**config.mk**
```make
export PLATFORM = asap7
export DESIGN_NAME = mem_exc_unit
export DESIGN_NICKNAME = d
export VERILOG_FILES = /design/src/rtl/mem_exc_unit.sv
export SDC_FILE = /design/constraint.sdc
export NUM_CORES = 1
export LEC_CHECK = 0
export ABC_AREA = 1
export BUFFER_PORTS_ARGS = -buffer_cell BUFx2_ASAP7_75t_R
export CAP_MARGIN = 40
export CORE_UTILIZATION = 57
export CORNER = TC
export DETAILED_ROUTE_END_ITERATION = 12
export PLACE_DENSITY = 0.89
export SKIP_CTS_REPAIR_TIMING = 1
export SYNTH_ARGS = -nofsm -noshare
export SYNTH_HDL_FRONTEND = slang
export SYNTH_SLANG_ARGS = --single-unit
```
**constraint.sdc**
```tcl
# times in ps, capacitances in fF
create_clock -name clk -period 650 [get_ports clk]
set_input_delay 32.5 -clock clk [delete_from_list [all_inputs] [get_ports clk]]
set_output_delay 32.5 -clock clk [all_outputs]
set_load 1 [all_outputs]
```
**src/rtl/mem_exc_unit.sv**
```systemverilog
// Memory-stage address exception unit: classifies load/store addresses
// against data memory and device windows, raises AdEL/AdES, registers the
// resulting ExcCode for the W stage, records the first faulting address and
// counts address errors.
module mem_exc_unit #(
  parameter int                         ADDR_W     = 32,
  parameter logic [ADDR_W-1:0]          DM_LIMIT   = 32'h0000_1fff,
  parameter int                         NUM_DEV    = 2,
  parameter logic [NUM_DEV*ADDR_W-1:0]  DEV_BASE   = {32'h7f10, 32'h7f00},
  parameter logic [NUM_DEV*ADDR_W-1:0]  DEV_SIZE   = {32'h34, 32'h0c},
  parameter logic [ADDR_W-1:0]          DEV_RO_OFF = 32'h8,
  parameter int                         CNT_W      = 16
) (
  input  logic              clk,
  input  logic              reset,
  input  logic              stall,
  input  logic              flush,
  input  logic              load,
  input  logic              store,
  input  logic              mfc0,
  input  logic              byte_op,
  input  logic              half_op,
  input  logic [ADDR_W-1:0] addr,
  input  logic [6:2]        exc_in,
  input  logic              ack,
  output logic [6:2]        exc_out,
  output logic [ADDR_W-1:0] bad_vaddr,
  output logic              exc_pending,
  output logic [CNT_W-1:0]  exc_cnt
);

  localparam logic [6:2] EXC_ADEL = 5'd4;
  localparam logic [6:2] EXC_ADES = 5'd5;
  localparam logic [6:2] EXC_OV   = 5'd12;

  logic [NUM_DEV-1:0] dev_hit;
  logic [NUM_DEV-1:0] ro_hit_vec;
  logic               in_dm;
  logic               legal;
  logic               word_op;
  logic               fault;
  logic               load_chk;
  logic               store_chk;
  logic [6:2]         next_code;
  logic               addr_err;
  logic               update;
  logic               capture;

  // Per-device window and read-only register match; the offset form of the
  // window test avoids overflow when a device sits at the top of the map.
  for (genvar i = 0; i < NUM_DEV; i++) begin : g_dev
    localparam logic [ADDR_W-1:0] BASE = DEV_BASE[i*ADDR_W +: ADDR_W];
    localparam logic [ADDR_W-1:0] SIZE = DEV_SIZE[i*ADDR_W +: ADDR_W];
    assign dev_hit[i]    = (addr >= BASE) && ((addr - BASE) < SIZE);
    assign ro_hit_vec[i] = (addr == BASE + DEV_RO_OFF);
  end

  // Classify the access and pick the next ExcCode; loads outrank stores.
  always_comb begin
    in_dm     = (addr <= DM_LIMIT);
    legal     = in_dm || (|dev_hit);
    word_op   = !byte_op && !half_op;
    fault     = !legal
              || (exc_in == EXC_OV)
              || (half_op && addr[0])
              || ((half_op || byte_op) && !in_dm)
              || (word_op && (addr[1:0] != 2'b00));
    load_chk  = load && !mfc0;
    store_chk = store && !load_chk;
    next_code = exc_in;
    if (load_chk && fault) begin
      next_code = EXC_ADEL;
    end else if (store_chk && (fault || (|ro_hit_vec))) begin
      next_code = EXC_ADES;
    end
    addr_err  = (next_code == EXC_ADEL) || (next_code == EXC_ADES);
    update    = !flush && !stall;
    capture   = update && addr_err && (!exc_pending || ack);
  end

  // W-stage ExcCode register: flush bubbles it, stall holds it.
  always_ff @(posedge clk or posedge reset) begin
    if (reset) begin
      exc_out <= '0;
    end else if (flush) begin
      exc_out <= '0;
    end else if (!stall) begin
      exc_out <= next_code;
    end
  end

  // First-error capture of the faulting address; ack frees the slot even
  // while stalled, and a same-edge new error immediately re-fills it.
  always_ff @(posedge clk or posedge reset) begin
    if (reset) begin
      bad_vaddr   <= '0;
      exc_pending <= 1'b0;
    end else if (capture) begin
      bad_vaddr   <= addr;
      exc_pending <= 1'b1;
    end else if (ack) begin
      exc_pending <= 1'b0;
    end
  end

  // Saturating count of every address error that reaches the W stage.
  always_ff @(posedge clk or posedge reset) begin
    if (reset) begin
      exc_cnt <= '0;
    end else if (update && addr_err && (exc_cnt != {CNT_W{1'b1}})) begin
      exc_cnt <= exc_cnt + 1'b1;
    end
  end

endmodule

```
Word level (Yosys, flattened, before mapping):

Cells that the tools add are included.

* register bits after elaboration: 54
* word-level logic and storage cells: 61
* output and inout bits: 54
* bits of input ports: 47

* reduce and logical (&&, ||, !) cells: 36
* order comparisons: 5
* add/sub/neg operators: 3
* eq/ne operators: 7
* mux-type cells: 6

Operators by type and width (count)
* $eq A32 B15 Y1 const B: 2
* $ge A32 B15 Y1 const B: 2
* $sub A32 B15 Y32 const B: 2
* $le A32 B13 Y1 const B: 1
* $lt A32 B4 Y1 const B: 1
* $lt A32 B6 Y1 const B: 1
* $mux W5: 4
* $add A16 B1 Y16 const B: 1
* $ne A16 B16 Y1 const B: 1
* $logic_and A1 B1 Y1: 14
* $eq A5 B3 Y1 const B: 2
* $logic_not A1 Y1: 9
* $logic_or A1 B1 Y1: 9
* $eq A5 B4 Y1 const B: 1
* $reduce_bool A2 Y1: 2
* $reduce_or A2 Y1: 2
* $mux W1: 2
* $ne A2 B1 Y1 const B: 1

Logic depth before layout (Yosys ltp):

Gate-level depths: netlist (run 1).

* depth after elaboration: 19
* gate-level depth with buffers: 21
* mapped depth without buffers: 18

Worst setup path before layout (run 1):

Ideal clock, no wire load.

* path type: register to register
* start point: reg exc_cnt[0]
* end point: reg exc_cnt[13]
* library setup time: 23.0 ps
* stages on the path, launching flop included: 19
* path buffers: 1
* path slack: 172.7 ps
* period minus slack after synthesis: 477.3 ps
* arrival: 454.3 ps
* data required time: 627.0 ps
* cells stage by stage: DFFASRHQNx1 > NOR2x1 > NAND2x1 > NOR2x1 > NAND2x1 > NOR2x1 > NAND2x1 > NOR2x1 > NAND2x1 > NOR2x1 > AND2x2 > NAND2x1 > NOR2x1 > NAND2x1 > NOR2x1 > NAND2x2 > BUFx2 > NAND3x1 > NAND2x1

* cells in the longest elaborated chain, start to end: 2
* elaborated cells on any way between the ends: 3
* those cells by class: 1 x add/sub; 1 x eq/ne; 1 x reduce/logical

Ends and longest elaborated chain
* start: declaration: RTL line 29 `output logic [CNT_W-1:0] exc_cnt`
* start signal: assignment: RTL line 111 `exc_cnt <= exc_cnt + 1'b1;`
* parallel branches: the longest is 2 deep, another holds $add A16 B1 Y16

Parallel ways; which one is timed is not known.
A chain may end at the register's enable or synchronous reset.

Worst setup path in the final report (run 1):

* start point: reg exc_cnt[0]
* end point: reg exc_cnt[0]

The elaborated chain is that of the path after synthesis.

==> flow_metrics.env, run 1 <==
export IMPL_boundaryPins=101
export IMPL_tns_ps=0
export IMPL_dr_pass1_iters=4
export IMPL_ys_seq_elements=54
export IMPL_p_total_uw=291.1
export IMPL_die_h_um=12.70
export IMPL_swShare_pct=39.63
export IMPL_syn_area_per_cell_um2=0.1290
export IMPL_m3WireLength_um=668
export IMPL_placedCellCount=718
export IMPL_vias=4874
export IMPL_start_util_pct=58.28
export IMPL_synthTopCellsByCount="91 x INVx1, 81 x NAND2x1, 66 x OAI21x1"
export IMPL_synth_area_um2=65.29
export IMPL_crit_required_ps=698
export IMPL_ys_seq_area_share_pct=31.35
export IMPL_num_antenna_cells=0
export IMPL_htreeDepth=2
export IMPL_place_ws_ps=104.0
export IMPL_async_flop_share_pct=100.0
export IMPL_m4WireLength_um=140
export IMPL_postLayoutCellArea_um2=77.70
export IMPL_wirelength_m2_um=456
export IMPL_insertion_delay_ps=61
export IMPL_drt_iter0_drc=27
export IMPL_cp_arrival_ps=561
export IMPL_final_util_pct=69.36
export IMPL_synth_top_area_cell="DFFASRHQNx1"
export IMPL_finalClockSkew_ps=3.910
export IMPL_seqPwrFrac_pct=37.8
export IMPL_crit_type="flop to flop"
export IMPL_p_sw_uw=115.4
export IMPL_final_hold_viol_count=0
export IMPL_clkTransAtPathRegs_ps=32
export IMPL_critPathLaunchType="flop"
export IMPL_setup_worst_path_end_class="flop"
export IMPL_syn_inst=506
export IMPL_grt_remaining_overflow=0
export IMPL_max_cap_violations=0
export IMPL_synth_top_area_share_pct=31.35
export IMPL_setup_violations=0
export IMPL_via_per_inst=6.507
export IMPL_drv_slew=0
export IMPL_stdcell_count=749
export IMPL_hold_class="input port to flop"
export IMPL_p_per_area_nw_per_um2=3747
export IMPL_cts_root_buf="BUFx4"
export IMPL_p_comb_share_pct=43.5
export IMPL_numPortBuffers=100
export IMPL_remaining_drc_errors=0
export IMPL_synthToLayoutAreaGrowth_pct=19.00
export IMPL_synth_cell_types=29
export IMPL_relSlewSlack_pct=20.28
export IMPL_worst_pin_slew_ps=255.1
export IMPL_cts_buffers_inserted=5
export IMPL_outcome="complete, no violations"
export IMPL_rsz0062_at_grt="false"
export IMPL_grt_pass1_wl_um=2159
export IMPL_yosysMostFrequentCell="INVx1"
export IMPL_drive_above_1_share_pct=27.57
export IMPL_leakagePower_nw=51.55
export IMPL_yosys_warnings=1
export IMPL_dieArea_um2=161.3
export IMPL_die_w_um=12.70
export IMPL_worst_slack_ps=137.2
export IMPL_cts_tree="built"
export IMPL_dp_hpwl_um=1027
export IMPL_p_int_uw=175.7
export IMPL_synth_flop_cell="DFFASRHQNx1"
export IMPL_core_area_um2=112.0
export IMPL_placementRows=39
export IMPL_gp_congestion=0.6154
export IMPL_grt_pass1_vias=4605
export IMPL_whs_ps=2.606
export IMPL_placed_area_um2=75.13
export IMPL_grt_max_degree=55
export IMPL_final_nets=717
export IMPL_routed_wl_um=1324
export IMPL_track_usage_pct=10.02
export IMPL_power_share_clock_pct=18.7
export IMPL_fin_crit_sh_pct=78.90
export IMPL_clockBufferDepth=2
export IMPL_path_max_fanout=15
export IMPL_period_minus_slack_ps=512.8
export IMPL_fmax_mhz=1950
export IMPL_ir_worst_vdd_uv=2375
export IMPL_wl_per_cell_um=1.768
export IMPL_antenna_left=0
export IMPL_netlist_top_cells_area="DFFASRHQNx1 31%, NAND3x1 13%, OAI21x1 12%"
export IMPL_clkSinkCount=54
## cell type report
type / count / area (um2)
well taps: 78 / 2.274
clock buffers: 6 / 0.6853
tie cells: 54 / 2.362
repair buffers: 128 / 9.462
flip-flops and latches: 54 / 20.47
fillers: 549 / 34.32
clock inverters: 2 / 0.2041
inverters: 94 / 4.184
multi-input cells: 333 / 38.05
## path summary, 6_finish.rpt
check	from	to	slack (ps)	depth (start not counted)
min	addr[19]	bad_vaddr[19]$_DFFE_PP0P_	3	3
max in group asynchronous	reset	bad_vaddr[10]$_DFFE_PP0P_	570	2
max reg2reg	exc_cnt[0]$_DFFE_PP0P_	exc_cnt[0]$_DFFE_PP0P_	137	18
min in group asynchronous	reset	bad_vaddr[30]$_DFFE_PP0P_	17	2
max	exc_cnt[0]$_DFFE_PP0P_	exc_cnt[0]$_DFFE_PP0P_	137	18
min reg2reg	bad_vaddr[10]$_DFFE_PP0P_	bad_vaddr[10]$_DFFE_PP0P_	64	3
## layer usage
metal / share of wire [%] / vias up / GRT usage [%]
M1: - / 1852 / -
M2: 34 / 2632 / 22.49
M3: 50 / 317 / 19.94
M4: 11 / 73 / 3.174
M5: 4.3 / 0 / 3.530
M6: 0 / 0 / 0
M7: 0 / - / 0
## cells by family after synthesis
kind of cell | Yosys count | synth area share [%]
buf+inv | 118 | 10.29
compound gates | 91 | 16.08
other cells | 1 | 0.06699
xor+xnor | 19 | 4.667
simple gates | 223 | 37.54
flops | 54 | 31.35
## critical path, stage by stage (launching register included)
cell and delay [ps]:
DFFASRHQNx1 78, NOR2x1 26, NAND2x1 21, NOR2x1 19, NAND2x1 22, NOR2x1 20
NAND2x1 22, NOR2x1 20, NAND2x1 23, NOR2x1 19, AND2x2 27, NAND2x1 17
NOR2x1 20, NAND2x1 21, NOR2x1 22, NAND2x2 17, BUFx3 47, NAND3x1 19
XOR2x2 35
## registers in the layout, indices dropped and copies added (netlist names)
| register | flops |
|---|---|
| exc_cnt | 16 |
| exc_out | 5 |
| bad_vaddr | 32 |
| exc_pending | 1 |
## cells in the final DEF, fill, tap and decap left out, drive strengths merged, types with 2 or more instances in the layout
cell type	instances
AOI21	11
NAND3	52
AND5	3
AND3	3
TIEHI	54
AO22	4
NAND2	87
NOR3	5
OR3	5
AND2	10
INV	96
XOR2	19
OA21	2
OAI21	66
BUF	134
DFFASRHQN	54
AO21	6
NOR2	54
OR4	2
## power groups by stage
stage | Clock [mW] | Sequential (mW) | Combinational (mW)
6_report | 0.0546 | 0.110 | 0.127
5_1_grt | 0.0583 | 0.111 | 0.134
4_1_cts | 0.0556 | 0.110 | 0.125
3_5_place_dp | 0 | 0.113 | 0.124
3_3_place_gp | 0 | 0.112 | 0.122
2_1_floorplan | 0 | 0.112 | 0.0888
Note: power is estimated with default switching activity, not from simulation.
==> inputs of run 2 (changes only) <==
Settings changed: CORE_UTILIZATION 57 to 51, PLACE_DENSITY 0.89 to 0.85.
Clock period 650 ps to 460 ps, I/O delays scaled along.
==> run 2 against run 1 <==
  * Register-to-register slack got worse by 130 ps
  * Sequential share of layout area fell by 1.7 points
  * Wire length up 8.1%
  * Via count up 3.3%
  * Sequential cell count stayed put
  * Die area is 9.9% higher
  * Clock power is 53% higher
  * Highest routed layer unchanged
==> flow_metrics.env, run 2 (synthesized netlist as in run 1, its figures left out) <==
export IMPL_outcome="complete, no violations"
export IMPL_drv_slew=0
export IMPL_via_per_inst=6.323
export IMPL_p_comb_share_pct=45.3
export IMPL_worst_pin_slew_ps=225.4
export IMPL_die_w_um=13.31
export IMPL_placementRows=41
export IMPL_top_regs="bad_vaddr (32), exc_cnt (16), exc_out (5)"
export IMPL_grt_pass1_wl_um=2248
export IMPL_stdcell_count=796
export IMPL_numPortBuffers=100
export IMPL_period_minus_slack_ps=457.7
export IMPL_grt_pass1_vias=4655
export IMPL_m4WireLength_um=144
export IMPL_leakagePower_nw=60.99
export IMPL_finalClockSkew_ps=5.047
export IMPL_grt_remaining_overflow=0
export IMPL_postLayoutCellArea_um2=83.11
export IMPL_setup_worst_path_end_class="flop"
export IMPL_power_share_clock_pct=19.2
export IMPL_final_hold_viol_count=0
export IMPL_p_int_uw=266.5
export IMPL_rsz0062_at_grt="true"
export IMPL_final_common_cell="BUFx2"
export IMPL_m3WireLength_um=732
export IMPL_rr_worst_depth=18
export IMPL_vias=5033
export IMPL_p_per_area_nw_per_um2=5213
export IMPL_hold_class="input port to flop"
export IMPL_swShare_pct=38.48
export IMPL_cts_root_buf="BUFx4"
export IMPL_wirelength_m2_um=501
export IMPL_wl_per_cell_um=1.798
export IMPL_ir_worst_vdd_uv=3781
export IMPL_fin_crit_sh_pct=99.50
export IMPL_synthToLayoutAreaGrowth_pct=27.29
export IMPL_track_usage_pct=9.826
export IMPL_dp_hpwl_um=1098
export IMPL_cts_tree="built"
export IMPL_start_util_pct=52.26
export IMPL_htreeDepth=2
export IMPL_dieArea_um2=177.3
export IMPL_tns_ps=0
export IMPL_multi_input_area_um2=38.43
export IMPL_clkSinkCount=54
export IMPL_grt_max_degree=55
export IMPL_fill_cells=618
export IMPL_p_sw_uw=166.7
export IMPL_largest_reg_flops=32
export IMPL_final_nets=760
export IMPL_dr_pass1_iters=4
export IMPL_fmax_mhz=2185
export IMPL_crit_type="flop to flop"
export IMPL_highest_layer="M5"
export IMPL_placed_area_um2=78.15
export IMPL_setup_violations=0
export IMPL_whs_ps=0.09657
export IMPL_final_util_pct=66.52
export IMPL_path_max_fanout=14
export IMPL_boundaryPins=101
export IMPL_cp_arrival_ps=518
export IMPL_max_cap_violations=0
export IMPL_clockBufferDepth=2
export IMPL_core_area_um2=124.9
export IMPL_routed_wl_um=1431
export IMPL_critPathLaunchType="flop"
export IMPL_relSlewSlack_pct=29.56
export IMPL_crit_required_ps=521
export IMPL_hold_depth=4
export IMPL_top_register="bad_vaddr"
export IMPL_regArea_um2=20.47
export IMPL_cts_buffers_inserted=5
export IMPL_clkTransAtPathRegs_ps=32
export IMPL_placedCellCount=749
export IMPL_gp_congestion=0.6115
export IMPL_die_h_um=13.31
export IMPL_drt_iter0_drc=74
export IMPL_insertion_delay_ps=63
export IMPL_antenna_left=0
export IMPL_seqPwrFrac_pct=35.5
export IMPL_num_antenna_cells=0
export IMPL_drive_above_1_share_pct=32.35
export IMPL_remaining_drc_errors=0
export IMPL_layout_common_cells="125 x BUFx2, 89 x INVx1, 80 x NAND2x1"
-- run 2: cell types whose count changed in the layout (fill, tap and decap cells not counted), sizes merged --
cell	delta
BUF	+44
INV	-1
-- run 2: power by group through the flow --
| stage | logic (mW) | registers, mW | clock network (mW) |
|---|---|---|---|
| 3_3_place_gp | 0.186 | 0.157 | 0 |
| 2_1_floorplan | 0.126 | 0.158 | 0 |
| 5_1_grt | 0.207 | 0.155 | 0.0885 |
| 3_5_place_dp | 0.189 | 0.158 | 0 |
| 4_1_cts | 0.190 | 0.154 | 0.0843 |
| 6_report | 0.196 | 0.154 | 0.0834 |
-- run 2: stage by stage --
stage / setup slack [ps] / total power [mW]
finish: 2.298 / 0.4332
global route: -13.25 / 0.4510
CTS: -5.784 / 0.4283
detailed placement: -10.40 / 0.3469
global placement: -2.988 / 0.3428
floorplan: 3.025 / 0.2831
-- run 2: critical path: stages, from the launching register on --
cell,delay (ps)
DFFASRHQNx1,67
NOR2x1,20
NAND2x1,21
NOR2x1,19
NAND2x1,23
NOR2x1,19
NAND2x1,23
NOR2x1,19
NAND2x1,24
NOR2x1,19
AND2x4,25
NAND2x2,11
NOR2x1,16
NAND2x1,22
NOR2x1,22
NAND2x2,30
INVx4,30
OAI21x1,24
NAND2x1,12
-- run 2: cell type report --
type	count	share of cell area, %
tie cells	54	2.842
multi-input cells	333	46.25
clock buffers	7	1.035
well taps	82	2.877
repair buffers	171	17.18
inverters	94	5.070
clock inverters	1	0.1228
flip-flops and latches	54	24.63
-- run 2: per-layer routing --
metal | vias to the layer above | global-route usage, %
M7 | - | 0
M6 | 0 | 0
M5 | 0 | 3.177
M4 | 59 | 3.133
M3 | 324 | 20.02
M2 | 2713 | 21.84
M1 | 1937 | -
-- run 2: worst paths after layout --
kind	endpoint	slack, ps	start
max	exc_cnt[3]$_DFFE_PP0P_	2	exc_cnt[0]$_DFFE_PP0P_
min	bad_vaddr[1]$_DFFE_PP0P_	0.1	addr[1]
max reg2reg	exc_cnt[3]$_DFFE_PP0P_	2	exc_cnt[0]$_DFFE_PP0P_
min reg2reg	bad_vaddr[30]$_DFFE_PP0P_	65	bad_vaddr[30]$_DFFE_PP0P_
max in group asynchronous	bad_vaddr[8]$_DFFE_PP0P_	350	reset
min in group asynchronous	bad_vaddr[21]$_DFFE_PP0P_	6	reset
==> inputs of run 3 (changes only) <==
Settings changed: HOLD_SLACK_MARGIN set to 5.0, PLACE_DENSITY 0.85 to 0.79.
==> run 3 against run 2 <==
  * The flow now finishes with violations (setup timing)
  * Cell count up 2.9%
  * Die area unchanged
  * Sequential cell count unchanged
  * Worst hold slack better by 5.8 ps
  * Sequential power about the same
  * Fmax down 1.1%
  * Non-clock buffer count up 23
  * Sequential share of layout area down 0.15 points
  * Critical path depth unchanged
  * Clock power up 1%
  * Clock skew down 1.6 ps
==> flow_metrics.env, run 3 (synthesized netlist as in run 1, its figures left out) <==
export IMPL_r2r_start="exc_cnt[0]$_DFFE_PP0P_"
export IMPL_m3WireLength_um=728
export IMPL_antenna_left=0
export IMPL_grt_max_degree=55
export IMPL_cts_root_buf="BUFx4"
export IMPL_m4WireLength_um=117
export IMPL_dieArea_um2=177.3
export IMPL_crit_start="exc_cnt[0]$_DFFE_PP0P_"
export IMPL_cp_arrival_ps=507
export IMPL_cts_tree="built"
export IMPL_multi_input_area_um2=38.05
export IMPL_die_h_um=13.31
export IMPL_highest_layer="M5"
export IMPL_num_antenna_cells=0
export IMPL_top_register="bad_vaddr"
export IMPL_p_per_area_nw_per_um2=5200
export IMPL_track_usage_pct=9.394
export IMPL_power_share_clock_pct=19.4
export IMPL_grt_pass1_vias=4666
export IMPL_drive_above_1_share_pct=34.06
export IMPL_vias=5049
export IMPL_regArea_um2=20.47
export IMPL_wirelength_m2_um=499
export IMPL_critPathLaunchType="flop"
export IMPL_drt_iter0_drc=68
export IMPL_remaining_drc_errors=0
export IMPL_setup_violations=2
export IMPL_via_per_inst=6.165
export IMPL_rr_worst_depth=18
export IMPL_worst_slack_ps=-2.905
export IMPL_boundaryPins=101
export IMPL_dr_pass1_iters=4
export IMPL_drv_slew=0
export IMPL_p_comb_share_pct=45.2
export IMPL_layout_common_cells="148 x BUFx2, 89 x INVx1, 81 x NAND2x1"
export IMPL_finalClockSkew_ps=3.456
export IMPL_gp_congestion=0.5487
export IMPL_synthToLayoutAreaGrowth_pct=28.09
export IMPL_dp_hpwl_um=1050
export IMPL_largest_reg_flops=32
export IMPL_start_util_pct=52.26
export IMPL_max_cap_violations=0
export IMPL_outcome="finished, violations left"
export IMPL_p_total_uw=434.9
export IMPL_crit_required_ps=504
export IMPL_hold_class="input port to flop"
export IMPL_period_minus_slack_ps=462.9
export IMPL_top_regs="bad_vaddr (32), exc_cnt (16), exc_out (5)"
export IMPL_path_cells="NOR2x1 -> NAND2x1 -> NOR2x1 -> NAND2x1 -> NOR2x1 -> NAND2x1 -> NOR2x1 -> NAND2x1 -> NOR2x1 -> AND2x2 -> NAND2x1 -> NOR2x1 -> NAND2x1 -> NOR2x1 -> NAND2x2 -> BUFx6f -> NAND3x1 -> NAND2x1"
export IMPL_core_area_um2=124.9
export IMPL_swShare_pct=38.20
export IMPL_grt_pass1_wl_um=2187
export IMPL_htreeDepth=2
export IMPL_placementRows=41
export IMPL_ir_worst_vdd_uv=3651
export IMPL_critPathMaxStageDelay_ps=66
export IMPL_grt_remaining_overflow=0
export IMPL_r2r_slack_ps=-3
export IMPL_endpoint="exc_cnt[3]$_DFFE_PP0P_"
export IMPL_path_max_fanout=8
export IMPL_r2r_end="exc_cnt[3]$_DFFE_PP0P_"
export IMPL_wl_per_cell_um=1.712
export IMPL_final_nets=783
export IMPL_final_util_pct=66.94
export IMPL_leakagePower_nw=60.41
export IMPL_routed_wl_um=1402
export IMPL_relSlewSlack_pct=21.73
export IMPL_insertion_delay_ps=61
export IMPL_worst_pin_slew_ps=250.5
export IMPL_fin_crit_sh_pct=100.6
export IMPL_setup_worst_path_end_class="flop"
export IMPL_clockBufferDepth=2
export IMPL_die_w_um=13.31
export IMPL_fill_cells=673
export IMPL_crit_type="flop to flop"
export IMPL_seqPwrFrac_pct=35.3
export IMPL_final_hold_viol_count=0
export IMPL_crit_slowest_cell="DFFASRHQNx1"
export IMPL_cts_buffers_inserted=5
export IMPL_clkSinkCount=54
export IMPL_rsz0062_at_grt="true"
export IMPL_fmax_mhz=2160
export IMPL_numPortBuffers=100
export IMPL_violations="setup timing"
export IMPL_final_common_cell="BUFx2"
export IMPL_p_sw_uw=166.1
export IMPL_p_int_uw=268.7
export IMPL_clkTransAtPathRegs_ps=31
==> run 3: through the flow <==
stage          hold WS, ps  cell area [um2]  setup WS (ps)  cells  setup TNS [ps]
2_1_floorplan        31.15            67.75          3.025    559               0
3_3_place_gp         54.48            78.00         -4.816    750          -116.8
3_5_place_dp         54.84            78.00         -17.49    750          -549.4
4_1_cts             -16.41            78.98         -10.76    758          -97.87
5_1_grt              5.042            83.63         -20.57    819          -230.9
6_report             5.922            83.63         -2.905    819          -3.687
==> run 3: power groups by stage <==
| stage | registers (mW) | clock network [mW] | logic, mW |
|---|---|---|---|
| 6_report | 0.154 | 0.0845 | 0.197 |
| 5_1_grt | 0.155 | 0.0889 | 0.208 |
| 4_1_cts | 0.154 | 0.0859 | 0.188 |
| 3_5_place_dp | 0.157 | 0 | 0.188 |
| 3_3_place_gp | 0.157 | 0 | 0.185 |
| 2_1_floorplan | 0.158 | 0 | 0.126 |
==> run 3: metal layers <==
metal | up-vias | GRT usage (%)
M1 | 1984 | -
M2 | 2751 | 20.29
M3 | 251 | 19.48
M4 | 63 | 3.401
M5 | 0 | 2.783
M6 | 0 | 0
M7 | - | 0
==> run 3: layout make-up <==
| class | count | area share (%) |
|---|---|---|
| multi-input combinational | 333 | 45.50 |
| timing repair buffer | 194 | 18.13 |
| clock inverter | 1 | 0.1046 |
| inverter | 94 | 5.038 |
| tap | 82 | 2.859 |
| tie | 54 | 2.824 |
| sequential | 54 | 24.48 |
| clock buffer | 7 | 1.063 |
==> run 3: worst min-delay path by stage <==
stage,startpoint,endpoint,slack [ps],depth (start not counted)
after floorplan,addr[0],bad_vaddr[0]$_DFFE_PP0P_,31,2
after global placement,addr[1],bad_vaddr[1]$_DFFE_PP0P_,54,3
after detailed placement,addr[1],bad_vaddr[1]$_DFFE_PP0P_,55,3
after CTS,addr[1],bad_vaddr[1]$_DFFE_PP0P_,-16,3
after global routing,addr[14],bad_vaddr[14]$_DFFE_PP0P_,5,4
final,addr[14],bad_vaddr[14]$_DFFE_PP0P_,6,4
==> run 3: worst max-delay path, delay by kind of cell, from the launching register on <==
kind	cells	cell delay (ps)
buf+inv	1	31
flops	1	66
simple gates	17	344
